==> src/rtl/fp_div_seq_pkg.sv <==
// Shared fixed-point helpers: FSM state type, Q-format width helpers and
// saturation patterns used by the divider and the multiplier.
package fp_pkg;

  typedef enum logic [1:0] {
    IDLE = 2'd0,
    DIV  = 2'd1,
    FIX  = 2'd2
  } fp_div_state_e;

  function automatic int unsigned fp_word_w(input int unsigned i, input int unsigned f);
    return i + f;
  endfunction

  function automatic int unsigned fp_div_num_w(input int unsigned i1, input int unsigned out_f,
                                               input int unsigned f2);
    return i1 + out_f + f2;
  endfunction

  function automatic int unsigned fp_div_shift(input int unsigned out_f, input int unsigned f2,
                                               input int unsigned f1);
    return out_f + f2 - f1;
  endfunction

  // Largest representable value of a w-bit word; signed gives 0x7F.., unsigned all ones.
  function automatic logic [63:0] fp_sat_max(input int unsigned w, input logic sgn);
    return sgn ? ((64'd1 << (w - 1)) - 64'd1) : ((64'd1 << w) - 64'd1);
  endfunction

  // Bit pattern of -2^(w-1); also the magnitude limit for negative results.
  function automatic logic [63:0] fp_sat_min(input int unsigned w);
    return 64'd1 << (w - 1);
  endfunction

endpackage

==> src/rtl/fp_div_seq_if.sv <==
// Start/done handshake, operands and result flags of the sequential divider.
interface fp_div_seq_if #(
  parameter int unsigned AW = 5,
  parameter int unsigned BW = 6,
  parameter int unsigned OW = 8
);
  logic          start;
  logic          sign;
  logic [AW-1:0] a;
  logic [BW-1:0] b;
  logic          busy;
  logic          done;
  logic [OW-1:0] out;
  logic          overflow;
  logic          underflow;
  logic          div_by_zero;

  modport master (
    output start, sign, a, b,
    input  busy, done, out, overflow, underflow, div_by_zero
  );

  modport slave (
    input  start, sign, a, b,
    output busy, done, out, overflow, underflow, div_by_zero
  );
endinterface

==> src/rtl/fp_div_seq_step.sv <==
// One restoring division step: shift in a numerator bit, subtract the divisor if it fits.
module fp_div_step #(
  parameter int unsigned DW = 6
) (
  input  logic [DW-1:0] rem_in,
  input  logic          num_bit,
  input  logic [DW-1:0] divisor,
  output logic [DW-1:0] rem_out,
  output logic          q_bit
);
  logic [DW:0] trial;

  // rem_in < divisor, so both the difference and a non-subtracted trial fit in DW bits.
  always_comb begin
    trial   = {rem_in, num_bit};
    q_bit   = (trial >= {1'b0, divisor});
    rem_out = q_bit ? DW'(trial - {1'b0, divisor}) : DW'(trial);
  end
endmodule

==> src/rtl/fp_div_seq.sv <==
// Sequential restoring fixed-point divider, one quotient bit per cycle, saturating.
// Optional macro FP_DIV_ROUND_NEAREST_EN: extra guard step, round half away from zero.
module fp_div_seq
  import fp_pkg::*;
#(
  parameter int unsigned I1    = 3,
  parameter int unsigned F1    = 2,
  parameter int unsigned I2    = 4,
  parameter int unsigned F2    = 2,
  parameter int unsigned OUT_I = 5,
  parameter int unsigned OUT_F = 3
) (
  input logic        clk,
  input logic        rst_n,
  fp_div_seq_if.slave bus
);
  localparam int unsigned AW = fp_word_w(I1, F1);
  localparam int unsigned BW = fp_word_w(I2, F2);
  localparam int unsigned W  = fp_word_w(OUT_I, OUT_F);
  localparam int unsigned N  = fp_div_num_w(I1, OUT_F, F2);
  localparam int unsigned SH = fp_div_shift(OUT_F, F2, F1);
`ifdef FP_DIV_ROUND_NEAREST_EN
  localparam int unsigned G  = 1;
`else
  localparam int unsigned G  = 0;
`endif
  localparam int unsigned NS   = N + G;
  localparam int unsigned QW   = N + 1;
  localparam int unsigned CW   = (QW > W + 1) ? QW : W + 1;
  localparam int unsigned CNTW = $clog2(NS + 1);

  fp_div_state_e   state, state_next;
  logic            load, step, fix;

  logic            sign_r, neg_r, a_neg_r, dbz_r;
  logic [BW-1:0]   dvs, rem, rem_nx;
  logic            q_bit;
  logic [NS-1:0]   num, q, num_init;
  logic [CNTW-1:0] cnt;
  logic [AW-1:0]   abs_a;
  logic [BW-1:0]   abs_b;

  logic [QW-1:0]   q_mag;
  logic            inexact;
  logic [CW-1:0]   lim;
  logic            ovf_c;
  logic            sat_neg;
  logic [W-1:0]    q_low, out_c, out_sat;

  logic [W-1:0]    out_r;
  logic            done_r, ovf_r, udf_r, dbz_o;

  always_comb begin
    abs_a    = (bus.sign && bus.a[AW-1]) ? -bus.a : bus.a;
    abs_b    = (bus.sign && bus.b[BW-1]) ? -bus.b : bus.b;
    num_init = NS'(abs_a) << (SH + G);
  end

  fp_div_step #(.DW(BW)) u_step (
    .rem_in  (rem),
    .num_bit (num[NS-1]),
    .divisor (dvs),
    .rem_out (rem_nx),
    .q_bit   (q_bit)
  );

  always_ff @(posedge clk) begin
    if (!rst_n) state <= IDLE;
    else        state <= state_next;
  end

  always_comb begin
    state_next = state;
    load       = 1'b0;
    step       = 1'b0;
    fix        = 1'b0;
    unique case (state)
      IDLE: if (bus.start) begin
        load       = 1'b1;
        state_next = (bus.b == '0) ? FIX : DIV;
      end
      DIV: begin
        step = 1'b1;
        if (cnt == CNTW'(NS - 1)) state_next = FIX;
      end
      FIX: begin
        fix        = 1'b1;
        state_next = IDLE;
      end
      default: state_next = IDLE;
    endcase
  end

  // Result formation: optional rounding, range check against the signed/unsigned limit.
  always_comb begin
`ifdef FP_DIV_ROUND_NEAREST_EN
    q_mag   = QW'(q[NS-1:1]) + QW'(q[0]);
    inexact = (rem != '0) || q[0];
`else
    q_mag   = QW'(q);
    inexact = (rem != '0);
`endif
    lim     = neg_r ? CW'(fp_sat_min(W)) : CW'(fp_sat_max(W, sign_r));
    ovf_c   = (CW'(q_mag) > lim);
    q_low   = W'(q_mag);
    out_c   = neg_r ? -q_low : q_low;
    sat_neg = dbz_r ? a_neg_r : neg_r;
    out_sat = sat_neg ? W'(fp_sat_min(W)) : W'(fp_sat_max(W, sign_r));
  end

  always_ff @(posedge clk) begin
    if (!rst_n) begin
      sign_r  <= 1'b0;
      neg_r   <= 1'b0;
      a_neg_r <= 1'b0;
      dbz_r   <= 1'b0;
      dvs     <= '0;
      rem     <= '0;
      num     <= '0;
      q       <= '0;
      cnt     <= '0;
      out_r   <= '0;
      done_r  <= 1'b0;
      ovf_r   <= 1'b0;
      udf_r   <= 1'b0;
      dbz_o   <= 1'b0;
    end else begin
      done_r <= 1'b0;
      if (load) begin
        sign_r  <= bus.sign;
        neg_r   <= bus.sign & (bus.a[AW-1] ^ bus.b[BW-1]);
        a_neg_r <= bus.sign & bus.a[AW-1];
        dbz_r   <= (bus.b == '0);
        dvs     <= abs_b;
        rem     <= '0;
        num     <= num_init;
        q       <= '0;
        cnt     <= '0;
      end
      if (step) begin
        rem <= rem_nx;
        q   <= {q[NS-2:0], q_bit};
        num <= num << 1;
        cnt <= cnt + 1'b1;
      end
      if (fix) begin
        done_r <= 1'b1;
        dbz_o  <= dbz_r;
        if (dbz_r || ovf_c) begin
          out_r <= out_sat;
          ovf_r <= 1'b1;
          udf_r <= 1'b0;
        end else begin
          out_r <= out_c;
          ovf_r <= 1'b0;
          udf_r <= inexact;
        end
      end
    end
  end

  assign bus.busy        = (state != IDLE);
  assign bus.done        = done_r;
  assign bus.out         = out_r;
  assign bus.overflow    = ovf_r;
  assign bus.underflow   = udf_r;
  assign bus.div_by_zero = dbz_o;

endmodule

==> src/flat_wrapper.sv <==
// flat-port wrapper written by rule: the top's interface ports become plain ports
module fp_div_seq_flat import fp_pkg::*;
#(
  parameter int unsigned I1    = 3,
  parameter int unsigned F1    = 2,
  parameter int unsigned I2    = 4,
  parameter int unsigned F2    = 2,
  parameter int unsigned OUT_I = 5,
  parameter int unsigned OUT_F = 3
)
  (clk, rst_n, bus_start, bus_sign, bus_a, bus_b, bus_busy, bus_done, bus_out, bus_overflow, bus_underflow, bus_div_by_zero);
  fp_div_seq_if #(.AW((I1 + F1)), .BW((I2 + F2)), .OW((OUT_I + OUT_F))) bus_i ();
  input logic clk;
  input logic rst_n;
  input wire logic [$bits(bus_i.start)-1:0] bus_start;
  input wire logic [$bits(bus_i.sign)-1:0] bus_sign;
  input wire logic [$bits(bus_i.a)-1:0] bus_a;
  input wire logic [$bits(bus_i.b)-1:0] bus_b;
  output wire logic [$bits(bus_i.busy)-1:0] bus_busy;
  output wire logic [$bits(bus_i.done)-1:0] bus_done;
  output wire logic [$bits(bus_i.out)-1:0] bus_out;
  output wire logic [$bits(bus_i.overflow)-1:0] bus_overflow;
  output wire logic [$bits(bus_i.underflow)-1:0] bus_underflow;
  output wire logic [$bits(bus_i.div_by_zero)-1:0] bus_div_by_zero;
  assign bus_i.start = bus_start;
  assign bus_i.sign = bus_sign;
  assign bus_i.a = bus_a;
  assign bus_i.b = bus_b;
  assign bus_busy = bus_i.busy;
  assign bus_done = bus_i.done;
  assign bus_out = bus_i.out;
  assign bus_overflow = bus_i.overflow;
  assign bus_underflow = bus_i.underflow;
  assign bus_div_by_zero = bus_i.div_by_zero;
  fp_div_seq #(.I1(I1), .F1(F1), .I2(I2), .F2(F2), .OUT_I(OUT_I), .OUT_F(OUT_F)) u_core (.clk(clk), .rst_n(rst_n), .bus(bus_i));
endmodule
==> config.mk <==
export PLATFORM = asap7
export DESIGN_NAME = fp_div_seq_flat
export DESIGN_NICKNAME = d
export VERILOG_FILES = /design/src/rtl/fp_div_seq_pkg.sv /design/src/rtl/fp_div_seq_if.sv /design/src/rtl/fp_div_seq_step.sv /design/src/rtl/fp_div_seq.sv /design/src/flat_wrapper.sv
export SDC_FILE = /design/constraint.sdc
export NUM_CORES = 1
export LEC_CHECK = 0
export BUFFER_PORTS_ARGS = -buffer_cell BUFx4_ASAP7_75t_R
export CORE_MARGIN = 1
export CORE_UTILIZATION = 35
export CORNER = WC
export DETAILED_ROUTE_END_ITERATION = 6
export RECOVER_POWER = 100
export SLEW_MARGIN = 30
export SYNTH_ARGS = -nofsm -noshare
export SYNTH_HDL_FRONTEND = slang
export SYNTH_SLANG_ARGS = --single-unit
==> constraint.sdc <==
# times in ps, capacitances in fF
create_clock -name clk -period 560 [get_ports clk]
set_input_delay 28 -clock clk [delete_from_list [all_inputs] [get_ports clk]]
set_output_delay 28 -clock clk [all_outputs]
set_load 5 [all_outputs]
==> results of run 1 <==
==> where the power goes <==
| part | leakage [nW] | internal, mW | switching, mW | total, mW |
|---|---|---|---|---|
| clock | 13.0 | 0.0191 | 0.0246 | 0.0437 |
| combinational | 433 | 0.0235 | 0.0218 | 0.0458 |
| sequential | 122 | 0.0826 | 0.00420 | 0.0869 |
==> worst max-delay path: stages (launching register included) <==
cell	delay [ps]
DFFHQNx1	111
INVx1	31
OA211x2	63
OA31x2	48
OAI21x1	80
OR2x4	74
AO32x1	35
==> registers in the layout, summed over array words and instances, names as in the netlist, 2 cells and up <==
signal / flops
u_core.cnt: 4
u_core.num: 5
u_core.dvs: 6
u_core.bus.out: 8
u_core.state: 2
u_core.q: 8
u_core.rem: 6
==> layout make-up <==
class,count,area share
Clock buffer,8,0.0186
Inverter,34,0.0345
Multi-Input combinational cell,203,0.515
Sequential cell,47,0.312
Tap cell,80,0.0531
Timing Repair Buffer,30,0.0676
==> stage by stage <==
step | cells | instance area, µm² | utilization | worst slack [ps] | power, mW
3_5_place_dp | 394 | 43.4 | 0.370 | 102 | 0.136
5_1_grt | 402 | 44.0 | 0.375 | 85.9 | 0.183
3_3_place_gp | 394 | 43.4 | 0.370 | 108 | 0.136
2_1_floorplan | 323 | 41.7 | - | 137 | 0.133
4_1_cts | 402 | 44.2 | 0.377 | 102 | 0.178
6_report | 402 | 44.0 | 0.375 | 99.1 | 0.176
==> synth_stat cells (all sizes together) <==
cell    count
AND3       15
FA          1
NOR2       16
AND5        1
DFFHQN     47
AO31        1
OR5         1
OAI21       6
OA222       5
BUF        39
OA21       10
NOR3        1
NAND2      18
AO22        1
OR2         8
XOR2        7
AOI21       3
OAI22       8
AOI211      2
OR4         1
AND4        1
AO21       16
OR3        11
AO32        5
MAJ         2
OA211      28
INV        34
XNOR2      13
OA31        2
AND2       19
AOI22       1
==> routing by layer <==
metal,vias to the layer above,wire length (µm)
M1,1082,-
M2,1410,286
M3,88,341
M4,29,30
M5,0,29
M6,0,0
M7,-,0
==> logic make-up (layout without fill, tap and decap cells) <==
logic type / Yosys count / after routing
adder cells (fa/ha/maj): 3 / 3
buffers and inverters: 73 / 72
XOR/XNOR: 20 / 20
flip-flops: 47 / 47
AO/OA/AOI/OAI: 88 / 88
AND/OR/NAND/NOR: 92 / 92
==> final timing paths <==
kind	depth (start not counted)	slack, ps	endpoint	start
max	6	99	u_core.rem[1]	u_core.rem[0]
min	2	7	u_core.dvs[0]	bus_b[0]
max reg2reg	6	99	u_core.rem[1]	u_core.rem[0]
min reg2reg	1	90	u_core.bus.out[6]	u_core.bus.out[6]
==> impl_metrics.toml, run 1 <==
[final_layout]
layout.area.seq_um2 = 13.7
nNetsFinal = 337
area_growth_pct = 5.42
multi_input_area_um2 = 22.6
fillers = 572
final_cell_mix = "DFFHQNx1, INVx1, BUFx4"
final_common_cell = "DFFHQNx1"
diodes = 0
layout-drive-gt1-share = 0.416

[floorplanning]
num_rows = 40
fp.dieW_um = 12.9
core-area_um2 = 117
io-pin-count = 28
initial_core_util = 0.356
die_height_um = 12.9
die_area_um2 = 167

[placement]
port_buffers = 27
gp_congestion = 0.531
hpwl_um = 504

[synthesis]
synthSimpleGateAreaFrac = 0.204
synth_comb_area_leader = "compound AO/OA/AOI/OAI gates"
ys_ff_latch = 47
netlist_area_um2 = 41.7
syn_area_per_cell_um2 = 0.129
yosysUniqueCellTypes = 39
syn_nets = 339
ys_top_cells_by_area = "DFFHQNx1, OA211x2, BUFx2"
synthAdderAreaFrac = 0.0112
synth_top_area_frac = 0.329
synth_cells = 323
yosys.area.top_type = "DFFHQNx1"
synth-compound-area-share = 0.256
yosys_warnings = 1
yosysSeqAreaShare = 0.329
synth-xor-area-share = 0.0776

[timing]
slew_headroom = 0.493
hold_slack_ps = 7.00
worst_pin_slew_ps = 162
setup_viol = 0
final_hold_viol_count = 0
fin_crit_ps = 461
skew_ps = 6.48
period_share = 0.823
setup_tns_ps = 0
slew_violations = 0
fmax_mhz = 2170
rsz0062_at_grt = "no"

[grt]
grt_pass1_wl_um = 1140
grt_use_m2 = 0.118
top_usage_layer = "M2"
grtUsageTotal = 0.0528
use_m3 = 0.107
grt_max_degree = 39
use_m4 = 0.0118
grt-ovfl-total = 0
first_global_vias = 2447

[clock_tree]
clk_latency_ps = 84
cts_hold_buffers = 0
clockBufferDepth = 2
post_cts_resized = 0
htreeDepth = 2
cts_setup_buffers = 0
cts_buffers = 5
cts_tree = "done"
cts.clk_slew.worst_paths_ps = 41
cts-root-buf = "BUFx4"
cts.sinks = 47

[power]
leakage_nw = 568
ir_worst_vdd_mv = 1.84
power.density_mw_per_mm2 = 4010

[critical_path]
path_class = "reg2reg"
worst-path-max-fanout = 11
endpoint_kind = "register"
cp_data_arrival_time_ps = 530
crit_required_ps = 629
cp-start-kind = "register"

[drt]
drc = 0
drt-pass1-iter-count = 4
routedWlPerCell_um = 1.71
viasPerCell = 6.49
drtAntennaViolNets = 0
num_vias = 2609
initialDrtViolationCount = 58
wirelength_um = 686

[status]
outcome = "completed"

[min_path]
hp-class = "in2reg"

[run]
max-cap-violations = 0
(Power assumes the default switching activity.)
==> run 2, diff against run 1 <==
==> constraint.sdc (replaced) <==
# times in ps, capacitances in fF
create_clock -name clk -period 460 [get_ports clk]
set_input_delay 23 -clock clk [delete_from_list [all_inputs] [get_ports clk]]
set_output_delay 23 -clock clk [all_outputs]
set_load 5 [all_outputs]
==> run 2 against run 1 <==
Against the previous run: register-to-register slack got worse by 64 ps; first-iteration DRC count increased by 57%; power increased by 24%; sequential power grew 20%; critical path depth is 1 higher; combinational power is 30% higher; non-clock buffer count grew 16; utilization is 1.0 points higher; final cell count up 3.7%; sequential cell count unchanged; critical path type unchanged; critical endpoint is now u_core.rem[4].
==> impl_metrics.toml, run 2 (synthesis results as in run 1) <==
[clock_tree]
cts.clk_slew.worst_paths_ps = 40
cts-root-buf = "BUFx4"
clk_latency_ps = 83
cts.sinks = 47
cts_tree = "done"
htreeDepth = 2
cts_buffers = 5
clockBufferDepth = 2
cts_setup_buffers = 0

[floorplanning]
num_rows = 40
initial_core_util = 0.356
die_area_um2 = 167
core-area_um2 = 117
io-pin-count = 28
die_height_um = 12.9
fp.dieW_um = 12.9

[timing]
setup_viol = 0
fin_crit_ps = 425
slew_headroom = 0.546
rsz0062_at_grt = "no"
hold_slack_ps = 9.89
worst_pin_slew_ps = 145
final_hold_viol_count = 0
slew_violations = 0
setup_slack_ps = 35.3
period_share = 0.923
fmax_mhz = 2350
skew_ps = 5.06
setup_tns_ps = 0

[critical_path]
endpoint_kind = "register"
crit_required_ps = 526
startpoint = "u_core.rem[1]"
path_class = "reg2reg"
worst-path-max-fanout = 7
rr_startpoint = "u_core.rem[1]"
cp_data_arrival_time_ps = 491
cp-start-kind = "register"

[status]
outcome = "completed"

[placement]
hpwl_um = 533
pre_cts_ws_ps = 34.8
port_buffers = 27
gp_congestion = 0.535

[final_layout]
nNetsFinal = 353
post-route-util = 0.385
layout-drive-gt1-share = 0.442
final_cell_mix = "DFFHQNx1, INVx1, BUFx4"
fillers = 568
area_growth_pct = 8.25
diodes = 0
layout.area.seq_um2 = 13.7
final_common_cell = "DFFHQNx1"
multi_input_area_um2 = 22.6

[run]
max-cap-violations = 0

[grt]
first_global_vias = 2538
grt_pass1_wl_um = 1160
grtUsageTotal = 0.0534
grt-ovfl-total = 0
grt_max_degree = 39

[power]
power.density_mw_per_mm2 = 4840
leakage_nw = 589
ir_worst_vdd_mv = 1.84
fin_total_pwr_mw = 0.219

[drt]
num_vias = 2760
routedWlPerCell_um = 1.70
viasPerCell = 6.62
drt-pass1-iter-count = 4
initialDrtViolationCount = 91
drc = 0
wirelength_um = 710
drtAntennaViolNets = 0

[min_path]
hp-class = "in2reg"
min_from = "bus_sign"
==> run 2: critical path: stages (launching register included) <==
cell and delay [ps]:
DFFHQNx1 104, INVx3 29, OA222x2 57, OA31x2 51, OAI21x1 41, BUFx2 56
OR3x1 49, NAND2x1 20
==> run 2: metal layers <==
layer	vias up	GRT usage	wire (µm)
M7	-	0	0
M6	0	0	0
M5	0	0.0214	30
M4	31	0.0103	28
M3	85	0.110	359
M2	1533	0.118	291
M1	1111	-	-
==> run 2: path summary, 6_finish.rpt <==
kind         slack [ps]  depth (start not counted)                 to
max reg2reg          35                          7      u_core.rem[4]
min                  10                          2      u_core.sign_r
min reg2reg          90                          1  u_core.bus.out[6]
max                  35                          7      u_core.rem[4]
==> run 2: repair_timing <==
item | 4_1_cts | 5_1_grt
hold endpoints to repair | 1 | 0
hold buffers | 1 | 0
setup endpoints to repair | 0 | 0
gates resized for setup | 0 | 0
==> run 2: through the flow <==
stage / instance area (µm²) / std cells
3_5_place_dp: 44.5 / 409
5_1_grt: 45.2 / 417
4_1_cts: 45.4 / 417
6_report: 45.2 / 417
3_3_place_gp: 44.5 / 409
2_1_floorplan: 41.7 / 323
==> run 2: power by group <==
part | internal [mW] | switching [mW] | total [mW]
registers | 0.101 | 0.00367 | 0.104
clock network | 0.0256 | 0.0292 | 0.0548
logic | 0.0305 | 0.0285 | 0.0595
==> run 2: cell type report <==
| class | count | share of cell area |
|---|---|---|
| tap | 80 | 0.0517 |
| sequential | 47 | 0.304 |
| clock buffer | 7 | 0.0184 |
| timing repair buffer | 46 | 0.0917 |
| inverter | 34 | 0.0336 |
| multi-input combinational | 203 | 0.501 |
==> run 3, diff against run 2 <==
--- a/config.mk
+++ b/config.mk
@@ -10,8 +10,11 @@
 export CORE_UTILIZATION = 35
 export CORNER = WC
 export DETAILED_ROUTE_END_ITERATION = 6
+export GPL_TIMING_DRIVEN = 0
 export RECOVER_POWER = 100
 export SLEW_MARGIN = 30
 export SYNTH_ARGS = -nofsm -noshare
 export SYNTH_HDL_FRONTEND = slang
+export SYNTH_HIERARCHICAL = 1
+export SYNTH_MINIMUM_KEEP_SIZE = 0
 export SYNTH_SLANG_ARGS = --single-unit
==> run 3 against run 2 <==
Against the previous run: non-clock buffer count rose by 18; clock power increased by 3%; die area is 0.50% higher; final area up 7.8%; sequential power about the same; clock skew is 1.1 ps higher; the flow now finishes with violations (negative setup slack); synthesized cell count is 5.0% higher; power barely moved; fmax is 12% lower; via count rose by 6.6%; sequential share of layout area decreased by 2.2 points; synthesized area up 0.59%.
==> impl_metrics.toml, run 3 <==
[status]
outcome = "finished with violations"
violations = "negative setup slack"

[drt]
wirelength_um = 763
routedWlPerCell_um = 1.64
initialDrtViolationCount = 61
viasPerCell = 6.31
drt-pass1-iter-count = 3
drtAntennaViolNets = 0
num_vias = 2942
drc = 0

[clock_tree]
cts_buffers = 5
cts.clk_slew.worst_paths_ps = 41
cts.sinks = 47
cts-root-buf = "BUFx4"
clockBufferDepth = 2
clk_latency_ps = 83
cts_tree = "done"
htreeDepth = 2

[final_layout]
nNetsFinal = 401
diodes = 0
stdcell_area_um2 = 48.7
final_cell_mix = "DFFHQNx1, INVx1, AND3x1"
area_growth_pct = 16.0
final_common_cell = "DFFHQNx1"
layout-drive-gt1-share = 0.440

[synthesis]
netlist_area_um2 = 42.0
synth_top_area_frac = 0.327
yosys.area.top_type = "DFFHQNx1"
synth_cells = 339
syn_nets = 355
netlist_top_cells_count = "DFFHQNx1, INVx1, AND3x1"
yosysSeqAreaShare = 0.327
syn_area_per_cell_um2 = 0.124
synth.most_common_cell = "DFFHQNx1"
ys_async_sr_fraction = 0
ys_ff_latch = 47
yosysUniqueCellTypes = 42
ys_top_cells_by_area = "DFFHQNx1, OA21x2, AND3x1"
yosys_warnings = 34
synth_flop_cell = "DFFHQNx1"

[critical_path]
r2r_cells = 11
cp-start-kind = "register"
path_class = "reg2reg"
crit_required_ps = 523
reg2reg_setup_slack_ps = -24
cpPeakStageDelay_ps = 92
worst-path-max-fanout = 2
cp_data_arrival_time_ps = 548
slowest_stage = "DFFHQNx1"
r2r_end = "u_core/rem[4]"
endpoint_kind = "register"
crit_chain = "INVx2 > INVx2 > AND2x4 > FAx1 > MAJx2 > MAJx2 > XNOR2x2 > AO21x1 > XNOR2x1 > AND3x1 > OA21x2"
rr_startpoint = "u_core/num[7]"

[floorplanning]
core-area_um2 = 118
die_area_um2 = 168
io-pin-count = 28
fp.dieW_um = 12.9
initial_core_util = 0.356
die_height_um = 12.9
num_rows = 40

[placement]
hpwl_um = 593
dpl_cell_area_um2 = 47.0
gp_congestion = 0.530
port_buffers = 26

[run]
max-cap-violations = 0

[timing]
slew_violations = 0
final_hold_viol_count = 0
fmax_mhz = 2060
setup_slack_ps = -24.4
setup_tns_ps = -24.4
setup_viol = 1
worst_pin_slew_ps = 108
skew_ps = 6.21
rsz0062_at_grt = "yes"
slew_headroom = 0.661
period_share = 1.05
fin_crit_ps = 484

[min_path]
hp-class = "in2reg"
hold_depth = 3
hold_end = "u_core/bus.done"
min_from = "rst_n"

[power]
ir_worst_vdd_mv = 1.96
power.density_mw_per_mm2 = 4490
leakage_nw = 662

[grt]
grt-ovfl-total = 0
first_global_vias = 2658
grt_max_degree = 15
grt_pass1_wl_um = 1260
grtUsageTotal = 0.0577
-- run 3: cell families after synthesis --
group	Yosys count	synth area share
AND/OR/NAND/NOR	108	0.240
AO/OA/AOI/OAI	89	0.241
buffers and inverters	72	0.104
flip-flops	47	0.327
XOR/XNOR	19	0.0740
adder cells (fa/ha/maj)	4	0.0142
-- run 3: how the worst max path moves through the flow --
stage / startpoint / endpoint / slack [ps] / cells after the start
after global routing: u_core/num[7] / u_core/rem[4] / -40 / 11
final: u_core/num[7] / u_core/rem[4] / -24 / 11
after floorplan: u_core/num[7] / u_core/rem[4] / -14 / 11
after CTS: u_core/num[7] / u_core/rem[4] / -30 / 11
after global placement: u_core/num[7] / u_core/rem[4] / -29 / 11
after detailed placement: u_core/num[7] / u_core/rem[4] / -33 / 11
-- run 3: final cells by class --
type,count,area (µm²)
plain buffers,25,1.97
flip-flops and latches,47,13.7
multi-input cells,220,24.0
well taps,80,2.33
inverters,47,2.17
fillers,598,69.1
repair buffers,39,3.63
clock buffers,7,0.831
clock inverters,1,0.0729
-- run 3: what timing repair did --
action                                  4_1_cts  5_1_grt
endpoints found under the hold margin         5        0
endpoints found under the setup margin        5        6
pin swaps                                     6        7
setup buffers                                 5        5
hold buffers                                  3        0
gates resized for setup                       1        5
-- run 3: metal layers --
layer	share of wire	global-route usage	vias to the layer above	routed length (µm)
M7	0	0	-	0
M6	0	0	0	0
M5	0.014	0.0129	0	11
M1	-	-	1240	-
M3	0.47	0.110	100	355
M4	0.063	0.0165	10	48
M2	0.45	0.143	1592	347
-- run 3: stage by stage --
step,util,total power [mW],setup WS (ps),instances,hold WS [ps]
floorplan,-,0.155,-14.2,339,30.6
global placement,0.399,0.163,-29.5,445,73.8
detailed placement,0.399,0.164,-32.9,445,73.4
CTS,0.412,0.219,-29.9,461,3.05
global route,0.413,0.226,-40.1,466,1.33
finish,0.413,0.218,-24.4,466,4.14
-- run 3: power by group --
| part | switching [mW] | internal (mW) | total, mW | leakage, nW |
|---|---|---|---|---|
| sequential | 0.00261 | 0.0998 | 0.103 | 122 |
| combinational | 0.0277 | 0.0311 | 0.0593 | 525 |
| clock | 0.0303 | 0.0263 | 0.0567 | 15.4 |
-- run 3: worst max-delay path: cells and delay by family, from the launching register on --
kind | cells | cell delay [ps]
DFF | 1 | 92
xor gates and xnor gates | 2 | 71
and+or+nand+nor | 2 | 69
AOI/OAI and AO/OA | 2 | 70
adders and majority gates | 3 | 128
buffers and inverters | 2 | 36
